[src/rtl/regfile_wb_arb.sv]
// Register-file writeback arbiter: round-robin between the ALU and load writeback ports,
// with a clear sweep of every register after reset or on an init_start request.
module regfile_wb_arb #(
  parameter int DATA_W = 16,
  parameter int SEL_W  = 4
) (
  input  logic              clk,
  input  logic              rst,
  input  logic              alu_req,
  input  logic [SEL_W-1:0]  alu_sel,
  input  logic [DATA_W-1:0] alu_data,
  output logic              alu_gnt,
  input  logic              mem_req,
  input  logic [SEL_W-1:0]  mem_sel,
  input  logic [DATA_W-1:0] mem_data,
  output logic              mem_gnt,
  input  logic              init_start,
  output logic              busy,
  output logic              wen,
  output logic [SEL_W-1:0]  selRd,
  output logic [DATA_W-1:0] rd
);

  typedef enum logic {ST_INIT = 1'b0, ST_RUN = 1'b1} state_t;

  state_t            r_state, w_state_nxt;
  logic [SEL_W-1:0]  r_idx;
  logic              r_last_mem;
  logic              w_arb_en;

  always_ff @(posedge clk or negedge rst) begin
    if (!rst) r_state <= ST_INIT;
    else      r_state <= w_state_nxt;
  end

  always_comb begin
    w_state_nxt = r_state;
    case (r_state)
      ST_INIT: if (r_idx == {SEL_W{1'b1}}) w_state_nxt = ST_RUN;
      ST_RUN:  if (init_start)             w_state_nxt = ST_INIT;
      default: w_state_nxt = ST_INIT;
    endcase
  end

  // Grants are suppressed on the init_start cycle so nothing is accepted as the sweep begins.
  always_comb begin
    busy     = (r_state == ST_INIT);
    w_arb_en = (r_state == ST_RUN) && !init_start;
    alu_gnt  = w_arb_en && alu_req && (!mem_req ||  r_last_mem);
    mem_gnt  = w_arb_en && mem_req && (!alu_req || !r_last_mem);
  end

  always_ff @(posedge clk or negedge rst) begin
    if (!rst) begin
      r_idx      <= '0;
      r_last_mem <= 1'b1;
      wen        <= 1'b0;
      selRd      <= '0;
      rd         <= '0;
    end else begin
      wen <= 1'b0;
      if (r_state == ST_INIT) begin
        // idx wraps to 0 on the last register, which is exactly the RUN entry value.
        wen   <= 1'b1;
        selRd <= r_idx;
        rd    <= '0;
        r_idx <= r_idx + 1'b1;
      end else if (init_start) begin
        r_idx <= '0;
      end else if (alu_gnt) begin
        wen        <= 1'b1;
        selRd      <= alu_sel;
        rd         <= alu_data;
        r_last_mem <= 1'b0;
      end else if (mem_gnt) begin
        wen        <= 1'b1;
        selRd      <= mem_sel;
        rd         <= mem_data;
        r_last_mem <= 1'b1;
      end
    end
  end

endmodule

[config.mk]
export PLATFORM = asap7
export DESIGN_NAME = regfile_wb_arb
export DESIGN_NICKNAME = d
export VERILOG_FILES = /design/src/rtl/regfile_wb_arb.sv
export SDC_FILE = /design/constraint.sdc
export NUM_CORES = 1
export LEC_CHECK = 0
export BUFFER_PORTS_ARGS = -buffer_cell BUFx2_ASAP7_75t_R
export CORE_ASPECT_RATIO = 1.25
export CORE_UTILIZATION = 30
export CORNER = TC
export CTS_BUF_LIST = BUFx2_ASAP7_75t_R BUFx4_ASAP7_75t_R BUFx8_ASAP7_75t_R
export DETAILED_ROUTE_END_ITERATION = 10
export GPL_ROUTABILITY_DRIVEN = 0
export PLACE_DENSITY_LB_ADDON = 0.1
export SLEW_MARGIN = 5
export SYNTH_ARGS = -nofsm -noshare
export SYNTH_HDL_FRONTEND = slang
export SYNTH_SLANG_ARGS = --single-unit
[constraint.sdc]
# times in ps, capacitances in fF
create_clock -name clk -period 260 [get_ports clk]
set_input_delay 65 -clock clk [delete_from_list [all_inputs] [get_ports clk]]
set_output_delay 65 -clock clk [all_outputs]
set_load 5 [all_outputs]
==> metrics.txt, run 1 <==
Clock Sinks=27; residual DRC count=0; adder-cell share of the synthesized area=0; xor and xnor area share after synthesis=0.007242; Max Cap Viol=0; CP max-delay cell=DFFASRHQNx1; simple-gate portion of the synthesized area=0.2317; largest net degree at the start of global routing=31; vias in the first global route=1781; Net Sw Power=0.1995 mW; Fmax achieved=~3600 MHz; Die Y=approximately 12 um; placed instance area=~30 sq um; critical path class=reg -> out; Antenna diodes=0; mean number of vias per cell=~5.6; Worst-path clk slew=48 ps; Mapped Cells=roughly 160; most frequent cells in the layout=68 x BUFx2, 29 x INVx1, 27 x DFFASRHQNx1, 27 x TIEHIx1, 18 x AND3x1; P_int=~0.27 mW; max_slew headroom=0.7113; overall routing resource usage=0.06045; remaining global-route overflow=0; cell leakage power=between 20 and 25 nW; wire length on M4=about 54 um; logic gate share of total power=0.533; Critical Path RT=between 150 and 200 ps; clock buffer count from CTS=3; detailed placement HPWL=approximately 400 um; clk root buf=BUFx2; fin. max-slew vios=0; sequential-to-total area share from yosys stat=0.4621; post-synthesis cell area=22.15 sq um; TNS Setup=-29.44 ps; Critical Path Max Stage Delay=about 78 ps; count of cell types in the netlist=26; drt first pass iters=4; sequential power share=0.359; RSZ-0062 raised after global routing=true; port bufs=68; Tightest Hold Check Type=in -> async; clk_skew=around 6.6 ps; post-route cell area=approximately 31 sq um; CTS H-tree lvls=1; vias=between 1.5k and 2k; max layer used=M5; Final #Nets=around 300; Post-Place Cells=roughly 320; main combinational cell family by area after synthesis=simple AND/OR/NAND/NOR gates; first-pass GRT wire length=852 um; crit-path cells=NOR2x2 > OA211x2 > BUFx6f; warnings from Yosys=1; wl on M2=about 200 um; Slew @ Worst Pin=about 92 ps; Die Footprint=112.4 sq um; drt wl/cell=approximately 1.7 um; status=finished, violations left; CP Capture Type=output pin; Initial Util=0.3078; Setup violations, final=2; core area=just over 70 sq um; Rows=35; WP data arrival=between 200 and 250 ps; final worst path period need=between 200 and 300 ps; Clock Power Share=0.108; most common cell after layout, fill and taps aside=BUFx2; Sw Ratio=0.4267; TritonCTS clock tree=built; Mean Syn Cell Area=roughly 0.14 sq um; final worst-path cycle share=1.073; CP Launch Type=register; Max IR drop VDD=0.003205 V; CTS Buffer Depth=2; share of cells above drive strength 1=0.4150; Setup WS pre-CTS=15.40 ps; Post-Layout Cell Count=~320; Die X=approximately 9.7 um; total wire length=548 um; failing checks=negative setup slack; fin worst setup slack=-19.02 ps; Syn-to-layout area delta=38.38%; final hold viol count=0; later-pin clock latency in the skew report=between 50 and 60 ps; number of routed nets with antenna violations=0; Tot Pwr=roughly 0.47 mW; flops & latches, synth=27; PD cells=~15000 mW/mm^2; # IOs=around 70; post-synthesis compound-gate area fraction=0.1988; CP max FO=3; Initial DRC Count=between 70 and 80; DR WL M3=approximately 260 um
==> worst paths after layout <==
path	from	endpoint	slack, ps	depth (start not counted)
worst max-delay path	r_state	mem_gnt	-19	3
worst min-delay path	rst	rd[8]	13	1
worst max register to register	r_state	selRd[1]	10	6
worst min register to register	selRd[3]	selRd[3]	57	1
max in group asynchronous	rst	rd[7]	173	2
min in group clk	alu_sel[3]	selRd[3]	28	3
==> power groups by stage <==
stage / Sequential (mW) / Combinational (mW) / Clock [mW]
global route: 0.170 / 0.262 / 0.0561
global placement: 0.174 / 0.239 / 0
CTS: 0.168 / 0.249 / 0.0538
detailed placement: 0.174 / 0.239 / 0
finish: 0.168 / 0.249 / 0.0507
floorplan: 0.173 / 0.186 / 0
==> area by class of cell <==
cell class                      count  area (sq um)
Clock inverter                      1       0.05832
Sequential cell                    27         10.24
Fill cell                         403         41.31
Clock buffer                        3        0.2187
Inverter                           30         1.341
Tap cell                           70         2.041
Tie cell                           27         1.181
Multi-Input combinational cell     89         9.696
Timing Repair Buffer               76         5.876
==> layer usage <==
layer | GRT usage | up-vias
M4 | 0.02031 | 35
M5 | 0.02188 | 0
M2 | 0.1339 | 960
M1 | - | 696
M6 | 0 | 0
M3 | 0.1198 | 119
M7 | 0 | -
==> cell usage after synthesis, drive strengths merged <==
| cell | number | share of area |
|---|---|---|
| OR2 | 5 | 0.020 |
| AND2 | 1 | 0.0039 |
| OA211 | 1 | 0.0053 |
| AO22 | 1 | 0.0059 |
| TIEHI | 1 | 0.0020 |
| AO21 | 4 | 0.016 |
| OAI22 | 1 | 0.0066 |
| AOI22 | 2 | 0.013 |
| DFFASRHQN | 27 | 0.46 |
| INV | 30 | 0.060 |
| NOR2 | 19 | 0.080 |
| AO32 | 3 | 0.016 |
| XOR2 | 1 | 0.0072 |
| OR3 | 7 | 0.028 |
| BUF | 9 | 0.038 |
| AND3 | 18 | 0.071 |
| OA21 | 3 | 0.014 |
| NAND2 | 4 | 0.016 |
| NAND3 | 1 | 0.013 |
| AO221 | 16 | 0.11 |
| AOI21 | 2 | 0.011 |
==> critical path, delay by kind of cell, from the launching register on <==
family | cells | cell delay [ps]
AOI/OAI and AO/OA | 1 | 41
buffers and inverters | 1 | 21
and+or+nand+nor | 1 | 21
DFF | 1 | 77
==> stage by stage <==
| stage | hold slack [ps] | util |
|---|---|---|
| 4_1_cts | 12.45 | 0.4245 |
| 6_report | 13.19 | 0.4259 |
| 3_3_place_gp | 58.07 | 0.4162 |
| 2_1_floorplan | 38.33 | - |
| 5_1_grt | 11.77 | 0.4259 |
| 3_5_place_dp | 57.73 | 0.4162 |
==> state kept, by name (all words and copies together), names as in the netlist <==
signal	count
rd	16
r_idx	4
selRd	4
r_last_mem	1
r_state	1
wen	1
==> timing repair <==
item / 4_1_cts / 5_1_grt
hold buffers: 0 / 0
setup buffers: 2 / 1
endpoints found under the setup margin: 2 / 7
pin swaps: 3 / 0
resized for setup: 6 / 1
==> cells by family (layout without fill, tap and decap cells) <==
logic type                Yosys count  after routing
and+or+nand+nor                    55             55
buffers and inverters              39            110
AOI/OAI and AO/OA                  33             33
DFF                                27             27
other                               1             27
xor gates and xnor gates            1              1
Power figures use the tool's default switching activity.
==> run 2, diff against run 1 <==
--- a/constraint.sdc
+++ b/constraint.sdc
@@ -4,2 +4,2 @@
 set_output_delay 65 -clock clk [all_outputs]
-set_load 5 [all_outputs]
+set_load 10 [all_outputs]
==> metrics.txt, run 2 (synthesized netlist as in run 1, its figures left out) <==
status=finished, violations left (unchanged); failing checks=negative setup slack (unchanged); critical path class=reg -> out (unchanged); number of routed nets with antenna violations=0 (unchanged); final hold viol count=0 (unchanged); max FFs per register=16 (unchanged); CP Capture Type=output pin (unchanged); FF-to-FF End=rd[13] (was selRd[1]); cell family with most CP delay=flip-flops (unchanged); CP max-delay cell=DFFASRHQNx1 (unchanged); leading registers by flop count=rd: 16 flops, r_idx: 4 flops, selRd: 4 flops (unchanged); first-pass GRT wire length=898 um (was 852 um); fin worst setup slack=-21.50 ps (was -19.02 ps); overall routing resource usage=0.06318 (was 0.06045); drt first pass iters=4 (unchanged); RSZ-0062 raised after global routing=true (unchanged); Tot Pwr=0.5427 mW (was 0.4675 mW); Setup violations, final=4 (was 2); Rows=35 (unchanged); max_slew headroom=0.7387 (was 0.7113); vias in the first global route=1895 (was 1781); remaining global-route overflow=0 (unchanged); # IOs=69 (unchanged); detailed placement HPWL=418.1 um (was 403 um); r2r setup slk=-0.2 ps (was 10 ps); hold bufs inserted after CTS=0 (unchanged); drt wl/cell=1.752 um (was 1.697 um); Worst-path clk slew=45 ps (was 48 ps); Initial Util=0.3078 (unchanged); TritonCTS clock tree=built (unchanged); share of cells above drive strength 1=0.4368 (was 0.4150); Crit path buffers/inverters=1 (unchanged); Die Footprint=112.4 sq um (unchanged); Critical Path RT=195 ps (about the same); Reg2Reg Depth=7 (was 6); CP Launch Type=register (unchanged); WP data arrival=217 ps (was 214 ps); Clock Sinks=27 (unchanged); final worst path period need=281.5 ps (was 279.0 ps); most frequent cells in the layout=69 x BUFx2, 28 x INVx1, 27 x DFFASRHQNx1, 27 x TIEHIx1, 18 x AND3x1 (was 68 x BUFx2, 29 x INVx1, 27 x DFFASRHQNx1, 27 x TIEHIx1, 18 x AND3x1); CTS Buffer Depth=2 (unchanged); Post-Place Cells=316 (unchanged); later-pin clock latency in the skew report=51 ps (was 53 ps); vias=1886 (was 1810); Die Y=11.61 um (unchanged); Slew @ Worst Pin=83.61 ps (was 92.37 ps); CP max FO=3 (unchanged); PD cells=16940 mW/mm^2 (was 15260 mW/mm^2); reg2reg start=r_state (unchanged); residual DRC count=0 (unchanged); Fmax achieved=3552 MHz (was 3584 MHz); Largest Register=rd (unchanged); Max IR drop VDD=0.003892 V (was 0.003205 V); TNS Setup=-43.39 ps (was -29.44 ps); Syn-to-layout area delta=44.63% (was 38.38%); crit-path cells=NOR2x2 > OA211x2 > BUFx6f (unchanged); core area=71.95 sq um (unchanged); Tightest Hold Check Type=in -> async (unchanged); final worst-path cycle share=1.083 (was 1.073); clk_skew=4.970 ps (was 6.576 ps); Max Cap Viol=0 (unchanged); cell leakage power=25.79 nW (was 22.26 nW); fin. max-slew vios=0 (unchanged); Final #Nets=307 (was 299); Critical Path Max Stage Delay=77 ps (was 78 ps); Worst path depth=3 (unchanged); clock buffer count from CTS=3 (unchanged); Post-Layout Cell Count=331 (was 323); filler instances=412 (was 403); most common cell after layout, fill and taps aside=BUFx2 (unchanged); CTS H-tree lvls=1 (unchanged); total wire length=580 um (was 548 um); Die X=9.684 um (unchanged); Antenna diodes=0 (unchanged); largest net degree at the start of global routing=20 (was 31); port bufs=68 (unchanged); clk root buf=BUFx2 (unchanged); Initial DRC Count=42 (was 77); mean number of vias per cell=5.698 (was 5.604)
[run 2: changes by cell type in the layout (fill, tap and decap cells not counted)]
cell     delta
BUFx6f      +3
BUFx4f      +1
INVx1       -1
BUFx2       +1
BUFx4       +1
BUFx3       +1
BUFx12f     +2
OR2x2       -1
OR2x6       +1
[run 2: per-layer routing]
layer | wire [um] | global-route usage | share of wire
M2 | 203 | 0.1345 | 0.35
M6 | 0 | 0 | 0
M3 | 282 | 0.1294 | 0.49
M4 | 60 | 0.02106 | 0.10
M7 | 0 | 0 | 0
M5 | 32 | 0.02336 | 0.055
[run 2: stage by stage]
step	hold WS, ps	utilization	worst slack (ps)	cell area (sq um)
global placement	58.51	0.4162	13.78	29.95
floorplan	38.33	-	-36.93	23.59
global route	14.93	0.4452	-30.20	32.03
CTS	15.11	0.4361	-22.78	31.38
finish	15.36	0.4452	-21.50	32.03
detailed placement	59.47	0.4162	13.03	29.95
[run 2: how the worst max path moves through the flow]
stage	start	end	slack [ps]
after floorplan	r_state	alu_gnt	-37
after global placement	init_start	mem_gnt	14
after detailed placement	init_start	mem_gnt	13
after CTS	r_state	mem_gnt	-23
after global routing	r_state	mem_gnt	-30
final	r_state	mem_gnt	-22
[run 2: worst reg2reg max path, delay by kind of cell, from the launching register on]
family,cells,stage delay [ps]
buffers and inverters,3,74
DFF,1,80
AOI/OAI and AO/OA,1,22
and+or+nand+nor,3,68
[run 2: report_power, final]
group          internal (mW)  switching [mW]
combinational          0.136           0.187
clock                 0.0158          0.0359
sequential             0.143          0.0252
[run 2: timing repair]
action | CTS | global route
gates resized for setup | 15 | 5
pin swaps | 6 | 2
cloned | 1 | 0
endpoints found under the setup margin | 3 | 22
setup buffers | 5 | 5
[run 2: layout make-up]
class,count,area (sq um),share of cell area
flip-flops and latches,27,10.24,0.3195
multi-input cells,89,9.783,0.3054
well taps,70,2.041,0.06372
inverters,30,1.356,0.04233
clock buffers,4,0.2916,0.009103
tie cells,27,1.181,0.03687
repair buffers,84,7.144,0.2230
==> run 3, diff against run 2 <==
HOLD_SLACK_MARGIN = 8.0   (was not set)
clock period = 250 ps   (was 260 ps; I/O delays follow)
==> metrics.txt, run 3 (synthesized netlist as in run 1, its figures left out) <==
status=finished, violations left (unchanged); failing checks=negative setup slack (unchanged); TritonCTS clock tree=built (unchanged); Max Cap Viol=0 (unchanged); fin. max-slew vios=0 (unchanged); first-pass GRT wire length=884 um (was 898 um); final worst-path cycle share=1.130; max_slew headroom=0.6672 (was 0.7387); Initial DRC Count=84 (was 42); wl on M2=224 um (was 203 um); largest net degree at the start of global routing=20 (unchanged); Die Footprint=112.4 sq um (unchanged); clock buffer count from CTS=3 (unchanged); CP Launch Type=register (unchanged); Min Hold Slack=24.47 ps (was 15.36 ps); share of cells above drive strength 1=0.4453 (was 0.4368); most frequent cells in the layout=70 x BUFx2, 28 x INVx1, 27 x DFFASRHQNx1, 27 x TIEHIx1, 18 x AND3x1 (was 69 x BUFx2, 28 x INVx1, 27 x DFFASRHQNx1, 27 x TIEHIx1, 18 x AND3x1); post-route cell area=32.47 sq um (was 32.03 sq um); vias=1924 (was 1886); PD cells=17660 mW/mm^2 (was 16940 mW/mm^2); Critical Path Max Stage Delay=79 ps (was 77 ps); crit-path cells=NOR2x2 > OA211x2 > BUFx6f (unchanged); port bufs=68 (unchanged); r2r setup slk=-1 ps (was -0.2 ps); clk_skew=4.925 ps (was 4.970 ps); Reg2Reg Depth=6 (was 7); Critical Path RT=188 ps (was 195 ps); residual DRC count=0 (unchanged); placed instance area=30.12 sq um (was 29.95 sq um); Initial Util=0.3078 (unchanged); vias in the first global route=1807 (was 1895); # IOs=69 (unchanged); Die Y=11.61 um (unchanged); RSZ-0062 raised after global routing=true (unchanged); CP max-delay cell=DFFASRHQNx1 (unchanged); detailed placement HPWL=416.7 um (was 418.1 um); cell family with most CP delay=flip-flops (unchanged); clk root buf=BUFx2 (unchanged); Tightest Hold Check Type=in -> async (unchanged); Syn-to-layout area delta=46.61% (was 44.63%); overall routing resource usage=0.06382 (was 0.06318); Rows=35 (unchanged); Setup violations, final=7 (was 4); wire length on M4=72 um (was 60 um); core area=71.95 sq um (unchanged); number of routed nets with antenna violations=0 (unchanged); remaining global-route overflow=0 (unchanged); filler instances=400 (was 412); Slew @ Worst Pin=106.5 ps (was 83.61 ps); Clock Sinks=27 (unchanged); Max IR drop VDD=0.003966 V (was 0.003892 V); most common cell after layout, fill and taps aside=BUFx2 (unchanged); Fmax achieved=between 3000 and 4000 MHz; reg2reg start=r_state (unchanged); total wire length=608 um (was 580 um); drt first pass iters=3 (was 4); CTS H-tree lvls=1 (unchanged); max FFs per register=16 (unchanged); leading registers by flop count=rd: 16 flops, r_idx: 4 flops, selRd: 4 flops (unchanged); Die X=9.684 um (unchanged); Largest Register=rd (unchanged); Worst-path clk slew=47 ps (was 45 ps); WP data arrival=220 ps (was 217 ps); mean number of vias per cell=5.743 (was 5.698); Final #Nets=311 (was 307); TNS Setup=-82.22 ps (was -43.39 ps); CP max FO=3 (unchanged); CP Capture Type=output pin (unchanged); CTS Buffer Depth=2 (unchanged); final worst path period need=282.5 ps; Antenna diodes=0 (unchanged); drt wl/cell=1.815 um (was 1.752 um); cell leakage power=26.00 nW (was 25.79 nW); DR WL M3=279 um (was 282 um); critical path class=reg -> out (unchanged); FF-to-FF End=rd[13] (unchanged); later-pin clock latency in the skew report=53 ps (was 51 ps); final hold viol count=0 (unchanged); Crit path buffers/inverters=1 (unchanged); fin worst setup slack=-32.48 ps (was -21.50 ps)
run 3: timing repair:
item / 4_1_cts / 5_1_grt
gates resized for setup: 16 / 7
cloned: 1 / 3
hold endpoints to repair: 0 / 1
hold buffers: 0 / 1
pin swaps: 6 / 0
setup buffers: 6 / 3
endpoints found under the setup margin: 3 / 25
run 3: final cells by class:
class	count	area [sq um]	area share
Clock buffer	4	0.2916	0.008981
Inverter	30	1.356	0.04176
Multi-Input combinational cell	92	10.31	0.3175
Sequential cell	27	10.24	0.3152
Tap cell	70	2.041	0.06286
Tie cell	27	1.181	0.03637
Timing Repair Buffer	85	7.057	0.2173
run 3: worst max path at each step:
stage | start | to | cells after the start
floorplan | r_state | rd[5] | 6
global placement | init_start | mem_gnt | 4
detailed placement | init_start | mem_gnt | 4
CTS | r_state | mem_gnt | 3
global route | r_state | mem_gnt | 3
finish | r_state | mem_gnt | 3
run 3: power by group:
part | switching (mW) | internal (mW)
clock network | 0.0400 | 0.0164
logic | 0.198 | 0.145
registers | 0.0261 | 0.148
run 3: layer usage:
metal | share of wire | track usage | vias to the layer above
M5 | 0.051 | 0.02484 | 0
M4 | 0.12 | 0.02294 | 37
M2 | 0.37 | 0.1451 | 1035
M1 | - | - | 723
M6 | 0 | 0 | 0
M3 | 0.46 | 0.1212 | 129
M7 | 0 | 0 | -
run 3: metrics by stage:
stage / power [mW] / cells / utilization / worst slack [ps]
final: 0.5735 / 335 / 0.4513 / -32.48
after global routing: 0.5938 / 335 / 0.4513 / -39.13
after CTS: 0.5685 / 329 / 0.4401 / -32.43
after global placement: 0.4798 / 318 / 0.4186 / 5.426
after detailed placement: 0.4798 / 318 / 0.4186 / 4.727
after floorplan: 0.4188 / 182 / - / -45.62
